## src/rtl/uart_pkg.sv

```systemverilog
// Shared types and helpers for the tt_um_uart_top UART slice.
// Parity support is compiled in when UART_PARITY_EN is defined.
package uart_pkg;

  localparam int unsigned OVS_DEFAULT = 16;

  typedef enum logic [2:0] {
    TX_IDLE,
    TX_START,
    TX_DATA,
    TX_PARITY,
    TX_STOP
  } tx_state_t;

  typedef enum logic [2:0] {
    RX_IDLE,
    RX_START,
    RX_DATA,
    RX_PARITY,
    RX_STOP
  } rx_state_t;

  // Field order matches ui_in[7:3].
  typedef struct packed {
    logic       stop2;
    logic       par_dis;
    logic       par_odd;
    logic [1:0] len;
  } uart_cfg_t;

  // Index of the last data bit: 00 -> 4 (5 bits) ... 11 -> 7 (8 bits).
  function automatic logic [2:0] data_last(input logic [1:0] len);
    return {1'b1, len};
  endfunction

  function automatic logic [7:0] data_mask(input logic [1:0] len);
    return 8'hFF >> (2'd3 - len);
  endfunction

endpackage

```

## src/rtl/uart_if.sv

```systemverilog
// Core-side UART bundle: conditioned strobes and config in, line and status out.
interface uart_if;
  logic                 rx;
  logic                 start;
  logic                 tick;
  uart_pkg::uart_cfg_t  cfg;
  logic [7:0]           tx_data;
  logic                 tx;
  logic                 tx_busy;
  logic                 rx_ready;
  logic                 rx_error;
  logic [7:0]           rx_data;

  modport master (
    output rx, start, tick, cfg, tx_data,
    input  tx, tx_busy, rx_ready, rx_error, rx_data
  );

  modport slave (
    input  rx, start, tick, cfg, tx_data,
    output tx, tx_busy, rx_ready, rx_error, rx_data
  );
endinterface

```

## src/rtl/uart_core.sv

```systemverilog
// Full-duplex UART engine: independent TX and RX FSMs advanced by an oversample tick.
// Parity generation/check exists only when UART_PARITY_EN is defined.
module uart_core
  import uart_pkg::*;
#(
  parameter int unsigned OVS = OVS_DEFAULT
) (
  input logic   clk,
  input logic   rst_n,
  uart_if.slave bus
);

  localparam int unsigned   CW       = $clog2(OVS);
  localparam logic [CW-1:0] CNT_LAST = CW'(OVS - 1);
  localparam logic [CW-1:0] CNT_MID  = CW'(OVS / 2 - 1);

  logic cfg_par_en;
`ifdef UART_PARITY_EN
  assign cfg_par_en = !bus.cfg.par_dis;
`else
  logic unused_par_cfg;
  assign cfg_par_en     = 1'b0;
  assign unused_par_cfg = &{1'b0, bus.cfg.par_dis};
`endif

  tx_state_t     tx_state;
  logic [CW-1:0] tx_tcnt;
  logic [2:0]    tx_bit;
  logic [2:0]    tx_last;
  logic [7:0]    tx_shift;
  logic          tx_par_bit;
  logic          tx_par_en;
  logic          tx_stop2;
  logic          tx_stop_cnt;
  logic          tx_q;
  logic          tx_busy_q;

  always_ff @(posedge clk) begin
    if (!rst_n) begin
      tx_state    <= TX_IDLE;
      tx_tcnt     <= '0;
      tx_bit      <= '0;
      tx_last     <= '0;
      tx_shift    <= '0;
      tx_par_bit  <= 1'b0;
      tx_par_en   <= 1'b0;
      tx_stop2    <= 1'b0;
      tx_stop_cnt <= 1'b0;
      tx_q        <= 1'b1;
      tx_busy_q   <= 1'b0;
    end else if (tx_state == TX_IDLE) begin
      tx_q <= 1'b1;
      if (bus.start) begin
        tx_shift   <= bus.tx_data & data_mask(bus.cfg.len);
        tx_last    <= data_last(bus.cfg.len);
        tx_par_bit <= (^(bus.tx_data & data_mask(bus.cfg.len))) ^ bus.cfg.par_odd;
        tx_par_en  <= cfg_par_en;
        tx_stop2   <= bus.cfg.stop2;
        tx_tcnt    <= '0;
        tx_q       <= 1'b0;
        tx_busy_q  <= 1'b1;
        tx_state   <= TX_START;
      end
    end else if (bus.tick) begin
      if (tx_tcnt != CNT_LAST) begin
        tx_tcnt <= tx_tcnt + 1'b1;
      end else begin
        tx_tcnt <= '0;
        case (tx_state)
          TX_START: begin
            tx_bit   <= '0;
            tx_q     <= tx_shift[0];
            tx_state <= TX_DATA;
          end
          TX_DATA: begin
            if (tx_bit == tx_last) begin
              tx_stop_cnt <= 1'b0;
              if (tx_par_en) begin
                tx_q     <= tx_par_bit;
                tx_state <= TX_PARITY;
              end else begin
                tx_q     <= 1'b1;
                tx_state <= TX_STOP;
              end
            end else begin
              tx_bit   <= tx_bit + 1'b1;
              tx_shift <= tx_shift >> 1;
              tx_q     <= tx_shift[1];
            end
          end
          TX_PARITY: begin
            tx_q     <= 1'b1;
            tx_state <= TX_STOP;
          end
          TX_STOP: begin
            if (tx_stop2 && !tx_stop_cnt) begin
              tx_stop_cnt <= 1'b1;
            end else begin
              tx_busy_q <= 1'b0;
              tx_state  <= TX_IDLE;
            end
          end
          default: tx_state <= TX_IDLE;
        endcase
      end
    end
  end

  rx_state_t     rx_state;
  logic [CW-1:0] rx_tcnt;
  logic [2:0]    rx_bit;
  logic [2:0]    rx_last;
  logic [7:0]    rx_shift;
  logic          rx_par_acc;
  logic          rx_par_odd;
  logic          rx_par_en;
  logic          rx_prev;
  logic [7:0]    rx_data;
  logic          rx_ready;
  logic          rx_error;

  // Parity accumulator is seeded with the odd flag, so after folding in the
  // data and parity bits a nonzero value means a mismatch for either sense.
  always_ff @(posedge clk) begin
    if (!rst_n) begin
      rx_state   <= RX_IDLE;
      rx_tcnt    <= '0;
      rx_bit     <= '0;
      rx_last    <= '0;
      rx_shift   <= '0;
      rx_par_acc <= 1'b0;
      rx_par_odd <= 1'b0;
      rx_par_en  <= 1'b0;
      rx_prev    <= 1'b1;
      rx_data    <= '0;
      rx_ready   <= 1'b0;
      rx_error   <= 1'b0;
    end else begin
      rx_prev <= bus.rx;
      case (rx_state)
        RX_IDLE: begin
          if (rx_prev && !bus.rx) begin
            rx_tcnt    <= '0;
            rx_last    <= data_last(bus.cfg.len);
            rx_par_odd <= bus.cfg.par_odd;
            rx_par_en  <= cfg_par_en;
            rx_state   <= RX_START;
          end
        end
        RX_START: begin
          if (bus.tick) begin
            if (rx_tcnt != CNT_MID) begin
              rx_tcnt <= rx_tcnt + 1'b1;
            end else begin
              rx_tcnt <= '0;
              if (!bus.rx) begin
                rx_ready   <= 1'b0;
                rx_error   <= 1'b0;
                rx_shift   <= '0;
                rx_bit     <= '0;
                rx_par_acc <= rx_par_odd;
                rx_state   <= RX_DATA;
              end else begin
                rx_state <= RX_IDLE;
              end
            end
          end
        end
        RX_DATA: begin
          if (bus.tick) begin
            if (rx_tcnt != CNT_LAST) begin
              rx_tcnt <= rx_tcnt + 1'b1;
            end else begin
              rx_tcnt          <= '0;
              rx_shift[rx_bit] <= bus.rx;
              rx_par_acc       <= rx_par_acc ^ bus.rx;
              if (rx_bit == rx_last) begin
                rx_state <= rx_par_en ? RX_PARITY : RX_STOP;
              end else begin
                rx_bit <= rx_bit + 1'b1;
              end
            end
          end
        end
        RX_PARITY: begin
          if (bus.tick) begin
            if (rx_tcnt != CNT_LAST) begin
              rx_tcnt <= rx_tcnt + 1'b1;
            end else begin
              rx_tcnt    <= '0;
              rx_par_acc <= rx_par_acc ^ bus.rx;
              rx_state   <= RX_STOP;
            end
          end
        end
        RX_STOP: begin
          if (bus.tick) begin
            if (rx_tcnt != CNT_LAST) begin
              rx_tcnt <= rx_tcnt + 1'b1;
            end else begin
              rx_tcnt  <= '0;
              rx_data  <= rx_shift;
              rx_ready <= 1'b1;
              rx_error <= !bus.rx || (rx_par_en && rx_par_acc);
              rx_state <= RX_IDLE;
            end
          end
        end
        default: rx_state <= RX_IDLE;
      endcase
    end
  end

  assign bus.tx       = tx_q;
  assign bus.tx_busy  = tx_busy_q;
  assign bus.rx_ready = rx_ready;
  assign bus.rx_error = rx_error;
  assign bus.rx_data  = rx_data;

endmodule

```

## src/rtl/tt_um_uart_top.sv

```systemverilog
// Tiny Tapeout pin wrapper: input synchronisers, tick/start edge detects, pin mapping.
// Build with UART_PARITY_EN defined to enable parity framing.
module tt_um_uart_top
  import uart_pkg::*;
#(
  parameter int unsigned OVS      = OVS_DEFAULT,
  parameter int unsigned SYNC_STG = 2
) (
  input  logic       clk,
  input  logic       rst_n,
  input  logic       ena,
  input  logic [7:0] ui_in,
  input  logic [7:0] uio_in,
  output logic [7:0] uo_out,
  output logic [7:0] uio_out,
  output logic [7:0] uio_oe
);

  logic [2:0] sync_q [SYNC_STG];
  logic [2:0] synced;
  logic       tick_prev;
  logic       start_prev;

  // The rx stage resets high so a reset release never looks like a start bit.
  always_ff @(posedge clk) begin
    if (!rst_n) begin
      for (int unsigned i = 0; i < SYNC_STG; i++) begin
        sync_q[i] <= 3'b001;
      end
      tick_prev  <= 1'b0;
      start_prev <= 1'b0;
    end else begin
      sync_q[0] <= ui_in[2:0];
      for (int unsigned i = 1; i < SYNC_STG; i++) begin
        sync_q[i] <= sync_q[i-1];
      end
      tick_prev  <= synced[2];
      start_prev <= synced[1];
    end
  end

  assign synced = sync_q[SYNC_STG-1];

  uart_if bus ();

  assign bus.rx      = synced[0];
  assign bus.start   = synced[1] && !start_prev;
  assign bus.tick    = synced[2] && !tick_prev;
  assign bus.cfg     = ui_in[7:3];
  assign bus.tx_data = uio_in;

  uart_core #(
    .OVS (OVS)
  ) uart_inst (
    .clk   (clk),
    .rst_n (rst_n),
    .bus   (bus)
  );

  assign uo_out  = {bus.rx_data[3:0], bus.rx_error, bus.rx_ready, bus.tx_busy, bus.tx};
  assign uio_out = '0;
  assign uio_oe  = '0;

  logic unused_top;
  assign unused_top = &{1'b0, ena, bus.rx_data[7:4]};

endmodule

```

## config.mk

```make
export PLATFORM = ihp-sg13g2
export DESIGN_NAME = tt_um_uart_top
export DESIGN_NICKNAME = d
export VERILOG_FILES = /design/src/rtl/uart_pkg.sv /design/src/rtl/uart_if.sv /design/src/rtl/uart_core.sv /design/src/rtl/tt_um_uart_top.sv
export SDC_FILE = /design/constraint.sdc
export NUM_CORES = 1
export LEC_CHECK = 0
export ABC_AREA = 1
export BUFFER_PORTS_ARGS = -buffer_cell sg13g2_buf_2
export CORE_ASPECT_RATIO = 1.75
export CORE_MARGIN = 20
export CORE_UTILIZATION = 52
export DETAILED_ROUTE_END_ITERATION = 7
export HOLD_SLACK_MARGIN = 0.06
export PLACE_DENSITY = 0.85
export SLEW_MARGIN = 20
export SYNTH_ARGS = -nofsm -noshare
export SYNTH_HDL_FRONTEND = slang
export SYNTH_SLANG_ARGS = --single-unit
```

## constraint.sdc

```tcl
create_clock -name clk -period 1.09 [get_ports clk]
set_input_delay 0.0545 -clock clk [delete_from_list [all_inputs] [get_ports clk]]
set_output_delay 0.0545 -clock clk [all_outputs]
set_load 0.01 [all_outputs]
```

==> flow_metrics.py, run 1 <==
metrics = {
    "sta": {
        "max_freq_mhz": 775,
        "rsz0062_at_grt": "yes",
        "layout_setup_ws_ns": -0.200,
        "relSlewSlack": 0.914,
        "tightest_slew_ns": 0.215,
        "fin_worst_skew_ns": 0.00507,
        "finalCriticalPeriod_ns": 1.29,
        "min_period_over_period": 1.18,
        "fin_tns_setup_ns": -3.04,
        "setup_viol": 34,
        "drv_fanout": 1,
        "hold_ws_ns": 0.0943,
        "hold_viol": 0,
        "drv_slew": 0,
    },
    "critical_path": {
        "crit_chain": "nor3_2, nand3b_1, o21ai_1, nand2_2, buf_8, buf_8, nor2_2, a21oi_2, nor2_2",
        "cp_max_fo": 6,
        "cpLargestDelayFamily": "simple AND/OR/NAND/NOR gates",
        "cpPeakStageDelay_ns": 0.20,
        "crit_buf_inv": 2,
        "rr_endpoint": "uart_inst.tx_shift[2]",
        "regToRegSetupSlack_ns": -0.20,
        "crit_required_ns": 1.29,
        "start_kind": "flop",
        "rr_startpoint": "uart_inst.tx_state[1]",
        "path_class": "reg2reg",
        "ff2ff_path_depth": 9,
        "crit_arrival_ns": 1.49,
        "worst_setup_path_end_kind": "flop",
        "crit_path_top_delay_cell": "dfrbpq_2",
    },
    "placed_design": {
        "gp_congestion": 0.526,
        "place_ws_ns": -0.0838,
        "io_buffers": 23,
        "dpl.cell_count": 522,
        "placed_area_sq_um": 6520,
        "hpwl_mm": 7.97,
    },
    "floorplan": {
        "start_util": 0.542,
        "rows": 35,
        "core_sq_um": 10300,
        "die_x_um": 118,
        "dieArea_sq_um": 20900,
        "n_tap_cell": 0,
        "die_y_um": 177,
        "boundaryPins": 43,
    },
    "synth": {
        "ys.flop_type": "dfrbpq_1",
        "synth.area.top_cells": "dfrbpq_1, a21oi_1, nand2_1",
        "synth_area_sq_um": 5570,
        "synth_top_cell_by_area": "dfrbpq_1",
        "synthCells": 397,
        "yosysMostFrequentCell": "nand2_1",
        "ys_types": 25,
        "yosysWarnings": 1,
        "seq_area_frac_synth": 0.501,
        "netlist_top_cells_count": "nand2_1, dfrbpq_1, a21oi_1",
        "ys_ff_latch": 57,
        "avgSynthCellArea_sq_um": 14.0,
        "synth_top_area_frac": 0.501,
    },
    "route": {
        "drt-pass1-iter-count": 5,
        "drt-initial-drc-count": 259,
        "wl_per_cell_um": 22.9,
        "drc": 0,
        "vias": 3286,
        "viasPerCell": 5.63,
        "final_antenna_net_count": 0,
        "totalWireLength_mm": 13.4,
    },
    "final_layout": {
        "layoutNonFillerInstCount": 584,
        "post-route-util": 0.753,
        "syn_to_final_growth_pct": 39.1,
        "layout-drive-gt1-share": 0.231,
        "final_nets": 598,
        "fillers": 433,
        "diodes": 0,
        "final_area_sq_um": 7750,
    },
    "flow_run": {
        "drv_cap": 0,
    },
    "clocking": {
        "path_clk_slew_ns": 0.03,
        "cts_buffers": 17,
        "worstSkewPairLatency_ns": 0.33,
        "cts_root_buf": "buf_4",
        "cts_tree": "done",
        "clock_path_buffers": 2,
        "ctsHtreeMaxLevel": 4,
        "cts_sinks": 57,
    },
    "grt": {
        "antenna_found_initial": 0,
        "grt_pass1_wl_mm": 17.7,
        "track_usage": 0.0768,
        "grt_max_degree": 17,
        "grt_pass1_vias": 2854,
        "overflow": 0,
    },
    "worst_hold_path": {
        "holdPathEnd": "uart_inst.tx_shift[1]",
        "hp-start": "uio_in[1]",
        "holdPathStages": 6,
        "hold_class": "in2reg",
    },
    "outcome": {
        "violations": "fanout limit, setup timing",
        "status": "finished, violations left",
    },
    "power": {
        "total_power_mw": 6.01,
        "vdd_ir_drop_max_v": 0.0141,
        "leakage_nw": 215,
        "p_per_area_nw_per_um2": 775,
    },
}
## worst min-delay path, stage by stage
cell and delay [ns]:
buf_2 0.06, nor2b_1 0.08, a21oi_1 0.07, nor2_2 0.05
a21oi_2 0.03, nor2_1 0.03
## worst max path at each step
stage                           from                     to  slack (ns)  cells past startpoint
4_1_cts                 sync_q[0][5]  uart_inst.tx_shift[1]       -0.02                      8
3_3_place_gp    uart_inst.rx_tcnt[1]  uart_inst.rx_state[2]       -0.03                     10
3_5_place_dp   uart_inst.rx_state[2]  uart_inst.rx_shift[0]       -0.08                      8
6_report       uart_inst.tx_state[1]  uart_inst.tx_shift[2]       -0.20                      9
2_1_floorplan  uart_inst.tx_state[2]  uart_inst.tx_shift[3]       0.007                      9
5_1_grt        uart_inst.tx_state[1]  uart_inst.tx_shift[1]       -0.30                      9
## metal layers
layer   up-vias  part of all wire  wire length, um  track usage
Metal1     1598                 -                -            -
Metal3      225              0.31             4210       0.0884
Metal4        0              0.12             1610      0.00775
Metal5        -                 0                0            0
Metal2     1463              0.57             7580        0.231
## placed cells by master, fill, tap and decap left out
cell type / synthesis / final
buf_1: 28 / 63
tiehi: 1 / 57
inv_1: 47 / 49
dfrbpq_1: 57 / 49
nand2_1: 59 / 48
a21oi_1: 51 / 43
buf_2: 2 / 35
o21ai_1: 31 / 31
nand3_1: 22 / 22
nor2_2: 3 / 21
buf_8: 0 / 21
nor2_1: 37 / 19
tielo: 1 / 16
nand2_2: 3 / 14
dlygate4sd3_1: 0 / 13
nor2b_1: 15 / 11
nor3_2: 3 / 9
nor3_1: 15 / 9
a21oi_2: 0 / 8
dfrbpq_2: 0 / 8
buf_4: 1 / 7
inv_2: 1 / 6
nor2b_2: 1 / 5
nand2b_1: 5 / 5
nand3b_1: 4 / 4
xnor2_1: 4 / 4
xor2_1: 3 / 3
and2_1: 2 / 2
nand4_1: 1 / 1
buf_16: 0 / 1
## state kept, by name (all words and copies together) (netlist names)
register                flops
uart_inst.tx_shift          8
sync_q                      6
uart_inst.bus.rx_data       4
uart_inst.rx_shift          4
uart_inst.rx_tcnt           4
uart_inst.tx_tcnt           4
uart_inst.rx_bit            3
uart_inst.rx_last           3
uart_inst.rx_state          3
uart_inst.tx_bit            3
uart_inst.tx_last           3
uart_inst.tx_state          3
start_prev                  1
tick_prev                   1
uart_inst.bus.rx_error      1
uart_inst.bus.rx_ready      1
uart_inst.bus.tx            1
uart_inst.bus.tx_busy       1
uart_inst.rx_prev           1
uart_inst.tx_stop2          1
uart_inst.tx_stop_cnt       1
## layout make-up
class | instances | area (sq um) | area share
sequential | 57 | 2810 | 0.362
multi-input combinational | 259 | 2470 | 0.319
timing repair buffer | 123 | 1240 | 0.160
tie | 73 | 530 | 0.0684
clock buffer | 17 | 392 | 0.0506
inverter | 48 | 272 | 0.0351
clock inverter | 7 | 38.1 | 0.00492
## power by group
part / internal [mW] / switching, mW
clock: 1.12 / 0.637
combinational: 0.508 / 0.706
sequential: 2.97 / 0.0623
## repair_timing
item,4_1_cts,5_1_grt
pin swaps,11,26
hold buffers,13,0
resized for setup,20,70
setup buffers,9,20
endpoints found under the hold margin,17,0
endpoints found under the setup margin,28,43
cloned,0,0
## cells by family after synthesis
logic type,count (synthesis),share of synthesized area
simple gates,170,0.255
compound gates,82,0.134
buf+inv,79,0.0895
other cells,2,0.00261
flops,57,0.501
xor+xnor,7,0.0182
Power figures use the tool's default switching activity.
==> run 2: changes to the inputs <==
Settings changed: CORE_UTILIZATION 52 to 53, CTS_BUF_LIST set to sg13g2_buf_8, PLACE_DENSITY 0.85 to 0.86.
==> flow_metrics.py, run 2 (same netlist as run 1, synthesis figures left out) <==
metrics = {
    "power": {
        "vdd_ir_drop_max_v": 0.00795,
        "comb_power_share": 0.210,
        "p_seq_frac": 0.497,
        "p_sw_mw": 1.47,
        "internal_power_mw": 4.65,
        "p_per_area_nw_per_um2": 801,
        "clock_power_share": 0.293,
        "p_sw_frac": 0.239,
        "leakage_nw": 219,
        "total_power_mw": 6.12,
    },
    "sta": {
        "finalCriticalPeriod_ns": 1.22,
        "fin_tns_setup_ns": -1.50,
        "layout_setup_ws_ns": -0.128,
        "hold_ws_ns": 0.0803,
        "rsz0062_at_grt": "yes",
        "hold_viol": 0,
        "relSlewSlack": 0.905,
        "fin_worst_skew_ns": 0.00638,
        "drv_slew": 0,
        "setup_viol": 27,
        "max_freq_mhz": 821,
        "tightest_slew_ns": 0.238,
        "min_period_over_period": 1.12,
        "drv_fanout": 1,
    },
    "placed_design": {
        "gp_congestion": 0.518,
        "io_buffers": 23,
        "hpwl_mm": 8.03,
        "dpl.cell_count": 520,
        "place_ws_ns": -0.0441,
    },
    "final_layout": {
        "largest_reg_flops": 8,
        "final_common_cell": "tiehi",
        "layoutNonFillerInstCount": 575,
        "diodes": 0,
        "final_cell_mix": "tiehi, buf_1, dfrbpq_1, buf_2",
        "layout-drive-gt1-share": 0.266,
        "final_nets": 589,
        "syn_to_final_growth_pct": 37.1,
        "reg.largest.list": "uart_inst.tx_shift (8), sync_q (6)",
        "largest-register": "uart_inst.tx_shift",
    },
    "critical_path": {
        "crit_required_ns": 1.18,
        "start_kind": "flop",
        "crit_arrival_ns": 1.31,
        "cp_max_fo": 4,
        "worst_setup_path_end_kind": "flop",
        "path_class": "reg2reg",
        "ff2ff_path_depth": 9,
    },
    "clocking": {
        "cts_tree": "done",
        "cts_buffers": 17,
        "cts_root_buf": "buf_8",
        "path_clk_slew_ns": 0.03,
        "clock_path_buffers": 2,
        "ctsHtreeMaxLevel": 4,
        "cts_sinks": 57,
        "worstSkewPairLatency_ns": 0.23,
    },
    "outcome": {
        "status": "finished, violations left",
        "violations": "fanout limit, setup timing",
    },
    "floorplan": {
        "core_sq_um": 10200,
        "die_y_um": 176,
        "die_x_um": 118,
        "n_tap_cell": 0,
        "dieArea_sq_um": 20600,
        "rows": 35,
        "start_util": 0.545,
        "boundaryPins": 43,
    },
    "grt": {
        "grt_pass1_vias": 2809,
        "antenna_found_initial": 0,
        "overflow": 0,
        "grt_max_degree": 17,
        "grt_pass1_wl_mm": 17.1,
        "track_usage": 0.0757,
    },
    "route": {
        "drt-pass1-iter-count": 5,
        "viasPerCell": 5.75,
        "drt-initial-drc-count": 443,
        "totalWireLength_mm": 13.1,
        "drc": 0,
        "wl_per_cell_um": 22.7,
        "final_antenna_net_count": 0,
        "vias": 3307,
    },
    "flow_run": {
        "drv_cap": 0,
    },
    "worst_hold_path": {
        "hold_class": "in2reg",
        "holdPathStages": 3,
    },
}
==> run 2: path summary, 6_finish.rpt <==
path                              start              endpoint  slack (ns)
setup / recovery  uart_inst.rx_state[2]   uart_inst.rx_bit[2]       -0.13
hold / removal                 ui_in[3]  uart_inst.rx_last[0]        0.08
setup reg to reg  uart_inst.rx_state[2]   uart_inst.rx_bit[2]       -0.13
hold reg to reg            sync_q[0][2]          sync_q[0][5]        0.26
==> run 2: per-layer routing <==
metal | vias up | global-route usage | wire length [um] | part of all wire
Metal1 | 1591 | - | - | -
Metal2 | 1500 | 0.222 | 7180 | 0.55
Metal3 | 214 | 0.0905 | 4280 | 0.33
Metal4 | 2 | 0.00875 | 1590 | 0.12
Metal5 | - | 0 | 15 | 0.0011
==> run 2: power groups by stage <==
stage	Sequential [mW]	Combinational [mW]	Clock (mW)
after global placement	3.03	0.842	0
after CTS	3.02	0.949	1.80
after global routing	3.04	1.39	1.89
final	3.04	1.29	1.79
after floorplan	3.03	0.643	0
after detailed placement	3.03	0.872	0
==> run 2: per-stage QoR <==
step,area (sq um),util
finish,7640,0.747
global placement,6520,0.637
detailed placement,6520,0.637
floorplan,6090,-
global route,7640,0.747
CTS,7160,0.700
==> run 2: layout make-up <==
cell class	count	area [sq um]
Timing Repair Buffer	114	1070
Sequential cell	57	2810
Clock inverter	7	38.1
Fill cell	419	2590
Tie cell	73	530
Multi-Input combinational cell	259	2500
Inverter	48	290
Clock buffer	17	401
==> run 2: worst max-delay path, cell delays in order (launching register included) <==
cell,delay (ns)
dfrbpq_2,0.21
inv_2,0.05
buf_2,0.11
nand3_1,0.13
o21ai_1,0.21
nor2_2,0.09
nand2_2,0.07
buf_1,0.09
nand2_1,0.05
a21oi_1,0.08
==> run 2: timing repair <==
action | in CTS | in global routing
endpoints found under the setup margin | 25 | 40
hold buffers | 6 | 1
resized for setup | 17 | 81
setup buffers | 3 | 22
pin swaps | 8 | 38
hold endpoints to repair | 7 | 1
